===== src/rtl/frog_pkg.sv =====
// rtl/frog_pkg.sv - shared opcodes, widths and mode enum for the frog memory controller
package frog_pkg;

    // Default bus widths of the frog CPU
    localparam int FROG_AW = 6;
    localparam int FROG_DW = 4;

    // Opcode constants referenced by the memory controller
    localparam logic [3:0] OP_NGA = 4'h0;
    localparam logic [3:0] OP_NOP = 4'h8;
    localparam logic [3:0] OP_STB = 4'hF;

    // Controller mode: LOAD holds the CPU in reset while the load port fills memory
    typedef enum logic {
        MODE_LOAD = 1'b0,
        MODE_RUN  = 1'b1
    } mode_e;

endpackage


===== src/rtl/frog_regfile.sv =====
// rtl/frog_regfile.sv - DEPTHxDW flop memory, async read port, sync write port
module frog_regfile
    import frog_pkg::*;
#(
    parameter int AW    = FROG_AW,
    parameter int DW    = FROG_DW,
    parameter int DEPTH = 64
) (
    input  logic          clk,
    input  logic          we,
    input  logic [AW-1:0] waddr,
    input  logic [DW-1:0] wdata,
    input  logic [AW-1:0] raddr,
    output logic [DW-1:0] rdata
);

    logic [DW-1:0] mem_q [DEPTH];

    // Write port: contents are deliberately not reset so a reset keeps the program
    always_ff @(posedge clk) begin
        if (we) begin
            mem_q[waddr] <= wdata;
        end
    end

    // Read port is purely combinational so the CPU sees data with zero latency
    always_comb begin
        rdata = mem_q[raddr];
    end

endmodule


===== src/rtl/frog_mem_ctrl.sv =====
// rtl/frog_mem_ctrl.sv - frog CPU program/data memory controller with nibble load port
module frog_mem_ctrl
    import frog_pkg::*;
#(
    parameter int            AW      = FROG_AW,
    parameter int            DW      = FROG_DW,
    parameter int            DEPTH   = 64,
    parameter logic [DW-1:0] NOP_VAL = OP_NOP
) (
    input  logic          clk,
    input  logic          rst_p,
    input  logic [AW-1:0] daout,
    input  logic          wcyc,
    output logic [DW-1:0] data,
    output logic          cpu_rst,
    input  logic          ld_valid,
    input  logic [DW-1:0] ld_nibble,
    output logic          ld_ready,
    input  logic          ld_go,
    input  logic          ld_start,
    output logic          werr
);

    localparam logic [AW-1:0] LAST_ADDR = AW'(DEPTH - 1);

    mode_e         mode_q,    mode_d;
    logic [AW-1:0] ld_addr_q, ld_addr_d;
    logic [AW-1:0] waddr_q,   waddr_d;
    logic          wph_q,     wph_d;
    logic          werr_q,    werr_d;
    logic [DW-1:0] hold_q,    hold_d;
    logic          cpu_rst_q, cpu_rst_d;
    logic          ld_ready_q, ld_ready_d;

    logic          mem_we;
    logic [AW-1:0] mem_waddr;
    logic [DW-1:0] mem_wdata;
    logic [DW-1:0] rd_data;

    frog_regfile #(
        .AW    (AW),
        .DW    (DW),
        .DEPTH (DEPTH)
    ) u_regfile (
        .clk   (clk),
        .we    (mem_we),
        .waddr (mem_waddr),
        .wdata (mem_wdata),
        .raddr (daout),
        .rdata (rd_data)
    );

    // Next-state logic: load sequencing, CPU two-phase write and the shared write-port mux
    always_comb begin
        mode_d    = mode_q;
        ld_addr_d = ld_addr_q;
        waddr_d   = waddr_q;
        wph_d     = wph_q;
        werr_d    = werr_q;
        hold_d    = hold_q;
        mem_we    = 1'b0;
        mem_waddr = ld_addr_q;
        mem_wdata = ld_nibble;

        case (mode_q)
            MODE_LOAD: begin
                if (ld_valid && ld_ready_q) begin
                    mem_we    = 1'b1;
                    ld_addr_d = ld_addr_q + 1'b1;
                    if (ld_addr_q == LAST_ADDR) begin
                        mode_d = MODE_RUN;
                    end
                end
                // The load write above still lands when ld_go arrives with it
                if (ld_go) begin
                    mode_d = MODE_RUN;
                end
            end
            default: begin
                // The hold register tracks the read value so data stays stable during a write
                if (!wcyc) begin
                    hold_d = rd_data;
                end
                if (ld_start) begin
                    // Re-entering LOAD drops any pending data phase without flagging an error
                    mode_d    = MODE_LOAD;
                    ld_addr_d = '0;
                    wph_d     = 1'b0;
                end else if (wcyc) begin
                    if (!wph_q) begin
                        waddr_d = daout;
                        wph_d   = 1'b1;
                    end else begin
                        mem_we    = 1'b1;
                        mem_waddr = waddr_q;
                        mem_wdata = daout[DW-1:0];
                        wph_d     = 1'b0;
                    end
                end else if (wph_q) begin
                    werr_d = 1'b1;
                    wph_d  = 1'b0;
                end
            end
        endcase

        cpu_rst_d  = (mode_d == MODE_LOAD);
        ld_ready_d = (mode_d == MODE_LOAD);
    end

    // State registers with synchronous active-high reset; outputs are registered from next mode
    always_ff @(posedge clk) begin
        if (rst_p) begin
            mode_q     <= MODE_LOAD;
            ld_addr_q  <= '0;
            waddr_q    <= '0;
            wph_q      <= 1'b0;
            werr_q     <= 1'b0;
            hold_q     <= NOP_VAL;
            cpu_rst_q  <= 1'b1;
            ld_ready_q <= 1'b1;
        end else begin
            mode_q     <= mode_d;
            ld_addr_q  <= ld_addr_d;
            waddr_q    <= waddr_d;
            wph_q      <= wph_d;
            werr_q     <= werr_d;
            hold_q     <= hold_d;
            cpu_rst_q  <= cpu_rst_d;
            ld_ready_q <= ld_ready_d;
        end
    end

    // CPU data mux: NOP while loading, live read when idle, held value during a write
    always_comb begin
        if (mode_q == MODE_RUN) begin
            data = wcyc ? hold_q : rd_data;
        end else begin
            data = NOP_VAL;
        end
    end

    assign cpu_rst  = cpu_rst_q;
    assign ld_ready = ld_ready_q;
    assign werr     = werr_q;

endmodule


===== config.mk =====
export PLATFORM = asap7
export DESIGN_NAME = frog_mem_ctrl
export DESIGN_NICKNAME = d
export VERILOG_FILES = /design/src/rtl/frog_pkg.sv /design/src/rtl/frog_regfile.sv /design/src/rtl/frog_mem_ctrl.sv
export SDC_FILE = /design/constraint.sdc
export NUM_CORES = 1
export LEC_CHECK = 0
export ABC_AREA = 1
export CAP_MARGIN = 5
export CORE_MARGIN = 1
export CORE_UTILIZATION = 50
export CORNER = WC
export DETAILED_ROUTE_END_ITERATION = 10
export DONT_BUFFER_PORTS = 1
export PLACE_DENSITY = 0.68
export SLEW_MARGIN = 15
export SYNTH_ARGS = -nofsm -noshare
export SYNTH_HDL_FRONTEND = slang
export SYNTH_SLANG_ARGS = --single-unit

===== constraint.sdc =====
# times in ps, capacitances in fF
create_clock -name clk -period 811 [get_ports clk]
set_input_delay 121.65 -clock clk [delete_from_list [all_inputs] [get_ports clk]]
set_output_delay 121.65 -clock clk [all_outputs]
set_load 1 [all_outputs]

# Word level (Yosys, flattened, before mapping)
# Memories as Yosys holds them, arrays and structs flattened.
# Index checks and enable logic that the tools add are counted.
# W data, S select, Z words.
# word_totals
register_bits	20
mem_bits_rw	256
in_bits	16
out_inout_bits	7
elab_cells	48
mem_count	1
# classes
n_addsub	1
eq_ne	2
n_mux	28
bitwise	4
n_reduce_logical	5
# memory_table
memory	depth	word_bits	rd	rd_clocked_by_memory_dff	wr	line_no	text
u_regfile.mem_q	64	4	1	0	1	frog_regfile.sv:17	logic [DW-1:0] mem_q [DEPTH];
# op_table
cell	count
$mux W6	7
$mux W4	6
$mux W1	15
$reduce_and A4 Y1	2
$add A6 B1 Y6 const B	1
$eq A6 B6 Y1 const B	1
$not A1 Y1	4
$ne A2 B2 Y1 const B	1
$reduce_and A2 Y1	1
$reduce_bool A2 Y1	1
$logic_and A1 B1 Y1	1

# Longest topological paths before layout
# Gate-level depths: netlist (run 1).
# depth
ltp_word	6
depth_mapped	13
ltp_nobuf	10

# By module
# A second synthesis (run 1) with hierarchy kept.
# unflattened
hier_cells	1615
hier_area_um2	211.016
# by_module_without_submodules
mod	instances	cells_each	area_per_inst_um2	seq_area_each_um2
frog_regfile	1	1468	193.768	74.650
frog_mem_ctrl	1	147	17.248	5.832

# Least setup slack after synthesis (run 1)
# No wires, ideal clock.
# synth_path
path_type	input -> output
start	input daout[0]
end	output data[2]
arrival_time_ps	494.0
required_ps	689.4
path_slack_ps	195.4
cell_stages	11
path_buffers	4
cell_sequence	BUFx2 -> BUFx2 -> BUFx2 -> BUFx2 -> NOR2x1 -> OAI21x1 -> AOI21x1 -> OAI21x1 -> AOI21x1 -> OAI21x1 -> INVx1
# synth_between
elab_chain_cells	3
# synth_lines
element	line_no	text
from (decl)	frog_mem_ctrl.sv:12	input logic [AW-1:0] daout,
$mem_v2 Z64 W4	-	
$mux W4	-	
$mux W4	frog_mem_ctrl.sv:135	if (mode_q == MODE_RUN) begin
to (decl)	frog_mem_ctrl.sv:14	output logic [DW-1:0] data,
# No other way between the ends.

# Final worst setup path (run 1)
# layout_path
start	register mode_q
end	memory u_regfile.mem_q[28][0] (netlist bit)
# layout_between
elab_chain_cells	3
word_cells_on_any_way	5
classes_between	mux: 5
# layout_lines
element	line_no	text
from (decl)	frog_mem_ctrl.sv:26	mode_e mode_q, mode_d;
from (signal assigned)	frog_mem_ctrl.sv:122	mode_q <= mode_d;
$mux W1	frog_mem_ctrl.sv:65	case (mode_q)
$mux W1	frog_regfile.sv:21	if (we) begin
$mux W1 (not written as such)	frog_regfile.sv:22	mem_q[waddr] <= wdata;
to (decl)	frog_regfile.sv:17	
# Several ways; a longest one is shown, not always the timed one.

==> qor.yml, run 1 <==
outcome:
  status: "finished clean"
die:
  dieHeight_um: 22.4
  coreArea_um2: 412
  fp-row-count: 75
  dieWidth_um: 22.4
  dieArea_um2: 502
  pin_count: 23
  initial_utilization: 0.506
yosys:
  syn_area_um2: 208
  syn_nets: 1579
  ys_seq_area_frac: 0.386
  ys_ff_latch: 276
  synthCells: 1563
  async_flop_share: 0
  yosysWarnings: 1
  synth-main-ff-cell: "DFFHQNx1"
  synth_area_per_cell_um2: 0.133
  synthDistinctLibCells: 28
cells_and_area:
  antenna_cells: 0
  layout_commonest_cell: "OAI21x1"
  nets: 1552
  drive_gt1_frac: 0.184
  syn_to_final_growth_pct: 5.06
  final_cell_mix: "OAI21x1, DFFHQNx1, NAND2x1"
critical_path:
  cp.required_ps: 942
  cp_slowest_cell: "AND3x1"
  arrival_ps: 811
  critPathMaxFanout: 18
  critPathKind: "reg -> reg"
  endpoint_kind: "flip-flop"
  critPathLaunchType: "flip-flop"
  crit_chain: "NOR2x2 -> AND3x1 -> NAND2x1 -> OA21x2 -> INVx1 -> OR3x1 -> NOR2x2 -> NAND2x1 -> OAI21x1"
  slowest_delay_ps: 132
grt:
  grt_max_degree: 133
  overflow: 0
  track_usage: 0.101
  grt_pass1_vias: 11800
  grt_pass1_wl_mm: 6.49
sta:
  fmax_mhz: 1470
  rsz0062_at_grt: "no"
  finalCritPeriodShare: 0.838
  tightest_slew_ps: 263
  relSlewSlack: 0.178
  slew_viol_final: 0
  post-route-min-period_ps: 680
  setup_violations: 0
  skew_ps: 10.7
  setup_tns_ps: 0
  finalHoldViolations: 0
cts:
  cts_num_sinks: 276
  cts_resized: 0
  tritoncts: "built"
  cts_made_buffers: 37
  clk_pin_slew_ps: 23
  cts_max_path_buffers: 3
  htreeDepth: 2
  cts_root_buffer: "BUFx4"
  clk_latency_ps: 146
pwr:
  peakVddDrop_mv: 1.52
  p_leak_nw: 2480
  p_per_area_nw_per_um2: 3220
  total_power_uw: 705
drt:
  drtPass1Iterations: 4
  wire_per_inst_um: 2.43
  drc: 0
  num_vias: 13100
  drt-initial-drc-count: 158
  antenna_left: 0
  routed_wl_mm: 4.17
  drt-vias-per-instance: 7.64
run:
  cap_viol_max_count: 0
worst_hold_path:
  min_path_type: "in -> reg"
placed_design:
  place_congestion: 0.557
  dp_hpwl_mm: 2.62
  port_buffers: 0
-- power by group --
part	switching, mW	internal, mW	total [mW]
Clock	0.119	0.177	0.297
Sequential	0.00686	0.333	0.340
Combinational	0.0398	0.0265	0.0677
Total	0.165	0.537	0.705
-- through the flow --
| step | hold WS (ps) | worst slack (ps) | cells | util | cell area (µm²) |
|---|---|---|---|---|---|
| final | 15.1 | 131 | 1714 | 0.531 | 219 |
| after global routing | 0.630 | 109 | 1714 | 0.531 | 219 |
| after CTS | 0.307 | 134 | 1707 | 0.529 | 218 |
| after detailed placement | 75.3 | 120 | 1634 | 0.503 | 207 |
| after global placement | 74.8 | 127 | 1634 | 0.503 | 207 |
| after floorplan | 72.7 | 195 | 1563 | - | 208 |
-- worst max-delay path: cells and delay by family (launching register included) --
kind                   cells  cell delay [ps]
AOI/OAI and AO/OA          2               68
DFF                        1               92
buffers and inverters      1               30
and+or+nand+nor            6              464
-- cells by family (layout without fill, tap and decap cells) --
| kind of cell | count (synthesis) | count (layout) | synth area share |
|---|---|---|---|
| buffers and inverters | 161 | 162 | 0.0500 |
| and+or+nand+nor | 536 | 536 | 0.247 |
| AOI/OAI and AO/OA | 590 | 590 | 0.317 |
| DFF | 276 | 276 | 0.386 |
-- cells in the mapped netlist, types with 2 or more instances --
master / count / area share
AND2x2: 16 / 0.0067
AND3x1: 6 / 0.0025
AO21x1: 86 / 0.036
AO21x2: 17 / 0.0083
AOI211x1: 14 / 0.012
AOI21x1: 76 / 0.043
BUFx2: 89 / 0.031
BUFx3: 2 / 0.00084
BUFx4: 5 / 0.0024
DFFHQNx1: 276 / 0.39
INVx1: 61 / 0.013
NAND2x1: 230 / 0.097
NAND2x2: 8 / 0.0056
NAND3x1: 3 / 0.0023
NOR2x1: 178 / 0.075
NOR2x2: 65 / 0.045
OA211x2: 4 / 0.0022
OA21x2: 54 / 0.026
OAI21x1: 337 / 0.19
OR2x2: 16 / 0.0067
OR3x1: 13 / 0.0055
-- layer usage --
metal,up-vias,wire length [µm],share of wire,global-route usage
M1,5135,-,-,-
M2,7375,1730,0.41,0.251
M7,-,0,0,0
M6,0,0,0,0
M4,73,332,0.080,0.0248
M3,519,2030,0.49,0.200
M5,0,83,0.020,0.0171
-- flip-flops by register name, indices dropped and copies added, names as in the netlist --
name	flops
wph_q	1
hold_q	4
u_regfile.mem_q	256
werr	1
mode_q	1
ld_ready	1
ld_addr_q	6
waddr_q	6
-- final cells by class --
type                            count  area (µm²)
Clock buffer                       65        9.84
Inverter                           62        2.84
Timing Repair Buffer               33        3.47
Sequential cell                   276        80.5
Clock inverter                      2       0.394
Multi-Input combinational cell   1126         118
Fill cell                        2132         193
Tap cell                          150        4.37
-- path summary, 6_finish.rpt --
check	startpoint	end	slack, ps	depth (start not counted)
setup / recovery	mode_q$_SDFF_PP0_	u_regfile.mem_q[28][0]$_DFFE_PP_	131	9
hold / removal	rst_p	hold_q[0]$_SDFFE_PP0P_	15	2
setup reg to reg	mode_q$_SDFF_PP0_	u_regfile.mem_q[28][0]$_DFFE_PP_	131	9
hold reg to reg	u_regfile.mem_q[60][3]$_DFFE_PP_	u_regfile.mem_q[60][3]$_DFFE_PP_	75	1
-- what timing repair did --
item,4_1_cts,5_1_grt
endpoints found under the hold margin,13,2
setup buffers,0,0
hold buffers,6,3
Power figures use the tool's default switching activity.
==> run 2, diff against run 1 <==
--- a/config.mk
+++ b/config.mk
@@ -12,7 +12,7 @@
 export CORNER = WC
 export DETAILED_ROUTE_END_ITERATION = 10
 export DONT_BUFFER_PORTS = 1
-export PLACE_DENSITY = 0.68
+export PLACE_DENSITY = 0.7
 export SLEW_MARGIN = 15
 export SYNTH_ARGS = -nofsm -noshare
 export SYNTH_HDL_FRONTEND = slang
==> constraint.sdc (replaced) <==
# times in ps, capacitances in fF
create_clock -name clk -period 570 [get_ports clk]
set_input_delay 85.5 -clock clk [delete_from_list [all_inputs] [get_ports clk]]
set_output_delay 85.5 -clock clk [all_outputs]
set_load 1 [all_outputs]
==> run 2 against run 1 <==
The flow now finishes with violations (negative setup slack). Non-clock buffer count up 65. Critical path depth rose by 2. Flip-flop and latch count stayed put. Clock-buffer cell count fell by 5. Combinational power grew 51%. Utilization rose by 1.1 points. Global-route usage increased by 0.090 points. Die area unchanged. Clock skew fell by 0.52 ps. Critical path type is now in -> out. Largest power group unchanged.
==> qor.yml, run 2 (same netlist as run 1, synthesis figures left out) <==
sta:
  rsz0062_at_grt: "yes"
  setup_tns_ps: -4.83
  finalCritPeriodShare: 1.01
  skew_ps: 10.1
  fmax_mhz: 1740
  post-route-min-period_ps: 574
  finalHoldViolations: 0
  slew_viol_final: 0
  setup_ws_ps: -3.81
  relSlewSlack: 0.0930
  hold_slack_ps: 15.6
  setup_violations: 2
  tightest_slew_ps: 290
outcome:
  violations: "negative setup slack"
  status: "complete, but fails checks"
drt:
  antenna_left: 0
  drt-initial-drc-count: 198
  drtPass1Iterations: 4
  wire_per_inst_um: 2.38
  drt-vias-per-instance: 7.62
  routed_wl_mm: 4.23
  drc: 0
  num_vias: 13500
pwr:
  p_per_area_nw_per_um2: 4310
  p_int_uw: 728
  p_switching_uw: 231
  peakVddDrop_mv: 1.79
  p_comb_frac: 0.106
  total_power_uw: 961
  swShare: 0.240
  pwr-share-clk: 0.390
  pwr-share-seq: 0.504
  p_leak_nw: 2590
die:
  fp-row-count: 75
  initial_utilization: 0.506
  dieArea_um2: 502
  pin_count: 23
  dieHeight_um: 22.4
  coreArea_um2: 412
  dieWidth_um: 22.4
placed_design:
  pre_cts_ws_ps: -11.5
  dp_hpwl_mm: 2.80
  port_buffers: 0
  place_congestion: 0.560
critical_path:
  critPathMaxFanout: 132
  endpoint_kind: "output port"
  critPathKind: "in -> out"
  arrival_ps: 488
  critPathLaunchType: "primary input"
  cp.required_ps: 485
cells_and_area:
  antenna_cells: 0
  layout_commonest_cell: "OAI21x1"
  reg_top3: "u_regfile.mem_q x256, ld_addr_q x6, waddr_q x6"
  final_cell_mix: "OAI21x1, DFFHQNx1, NAND2x1"
  largest_reg_flops: 256
  nets: 1616
  syn_to_final_growth_pct: 7.15
  drive_gt1_frac: 0.214
  regMostFlops: "u_regfile.mem_q"
cts:
  cts_root_buffer: "BUFx4"
  cts_num_sinks: 276
  cts_made_buffers: 36
  tritoncts: "built"
  htreeDepth: 2
  clk_latency_ps: 142
  cts_max_path_buffers: 3
  clk_pin_slew_ps: 22
grt:
  grt_pass1_wl_mm: 6.54
  overflow: 0
  grt_max_degree: 133
  grt_pass1_vias: 12100
  track_usage: 0.102
worst_hold_path:
  min_path_type: "in -> reg"
run:
  cap_viol_max_count: 0
[run 2: cell types whose count changed in the layout (fill, tap and decap cells not counted)]
cell / change
BUFx2: +33
BUFx3: +14
BUFx6f: +14
BUFx5: +4
BUFx10: -3
BUFx24: -2
AND3x1: -1
AND3x2: +1
CKINVDCx5p33: -1
[run 2: layer usage]
metal / routed length, µm / up-vias / track usage
M3: 2080 / 616 / 0.206
M4: 368 / 88 / 0.0230
M5: 105 / 0 / 0.0238
M1: - / 5258 / -
M2: 1670 / 7545 / 0.245
M7: 0 / - / 0
M6: 0 / 0 / 0
[run 2: worst max-delay path, stage by stage]
cell     delay [ps]
INVx5            65
BUFx6f           55
AOI21x1          20
NAND2x1          28
AOI21x1          25
OAI21x1          34
AOI21x1          26
NOR2x1           35
AOI21x1          21
AOI21x1          25
INVx1            20
[run 2: stage by stage]
step | utilization | area, µm² | instances
final | 0.542 | 223 | 1773
after global routing | 0.542 | 223 | 1773
after CTS | 0.538 | 222 | 1755
after detailed placement | 0.510 | 210 | 1661
after global placement | 0.510 | 210 | 1661
after floorplan | - | 208 | 1563
[run 2: timing repair]
item                                    in CTS  in global routing
hold buffers                                24                  0
endpoints found under the hold margin       19                  0
setup buffers                                9                 18
cloned                                       0                  0
endpoints found under the setup margin     107                216
gates resized for setup                      0                  1
pin swaps                                    6                 14
[run 2: area by class of cell]
cell class	instances	area, µm²
clock buffers	60	8.53
multi-input cells	1126	118
well taps	150	4.37
clock inverters	1	0.0729
flip-flops and latches	276	80.5
fillers	2091	189
inverters	62	2.84
repair buffers	98	9.43
[run 2: final timing paths]
path / start / endpoint / slack (ps) / depth (start not counted)
setup / recovery: daout[0] / data[3] / -4 / 11
hold / removal: wcyc / hold_q[3]$_SDFFE_PP1P_ / 16 / 5
setup reg to reg: mode_q$_SDFF_PP0_ / u_regfile.mem_q[5][1]$_DFFE_PP_ / 22 / 10
hold reg to reg: u_regfile.mem_q[22][0]$_DFFE_PP_ / u_regfile.mem_q[22][0]$_DFFE_PP_ / 75 / 1
[run 2: power groups by stage]
stage	clock, mW	combinational (mW)	sequential, mW
after floorplan	0	0.0946	0.498
after global placement	0	0.0955	0.499
after detailed placement	0	0.0959	0.499
after CTS	0.378	0.0998	0.484
after global routing	0.393	0.106	0.485
final	0.375	0.102	0.484
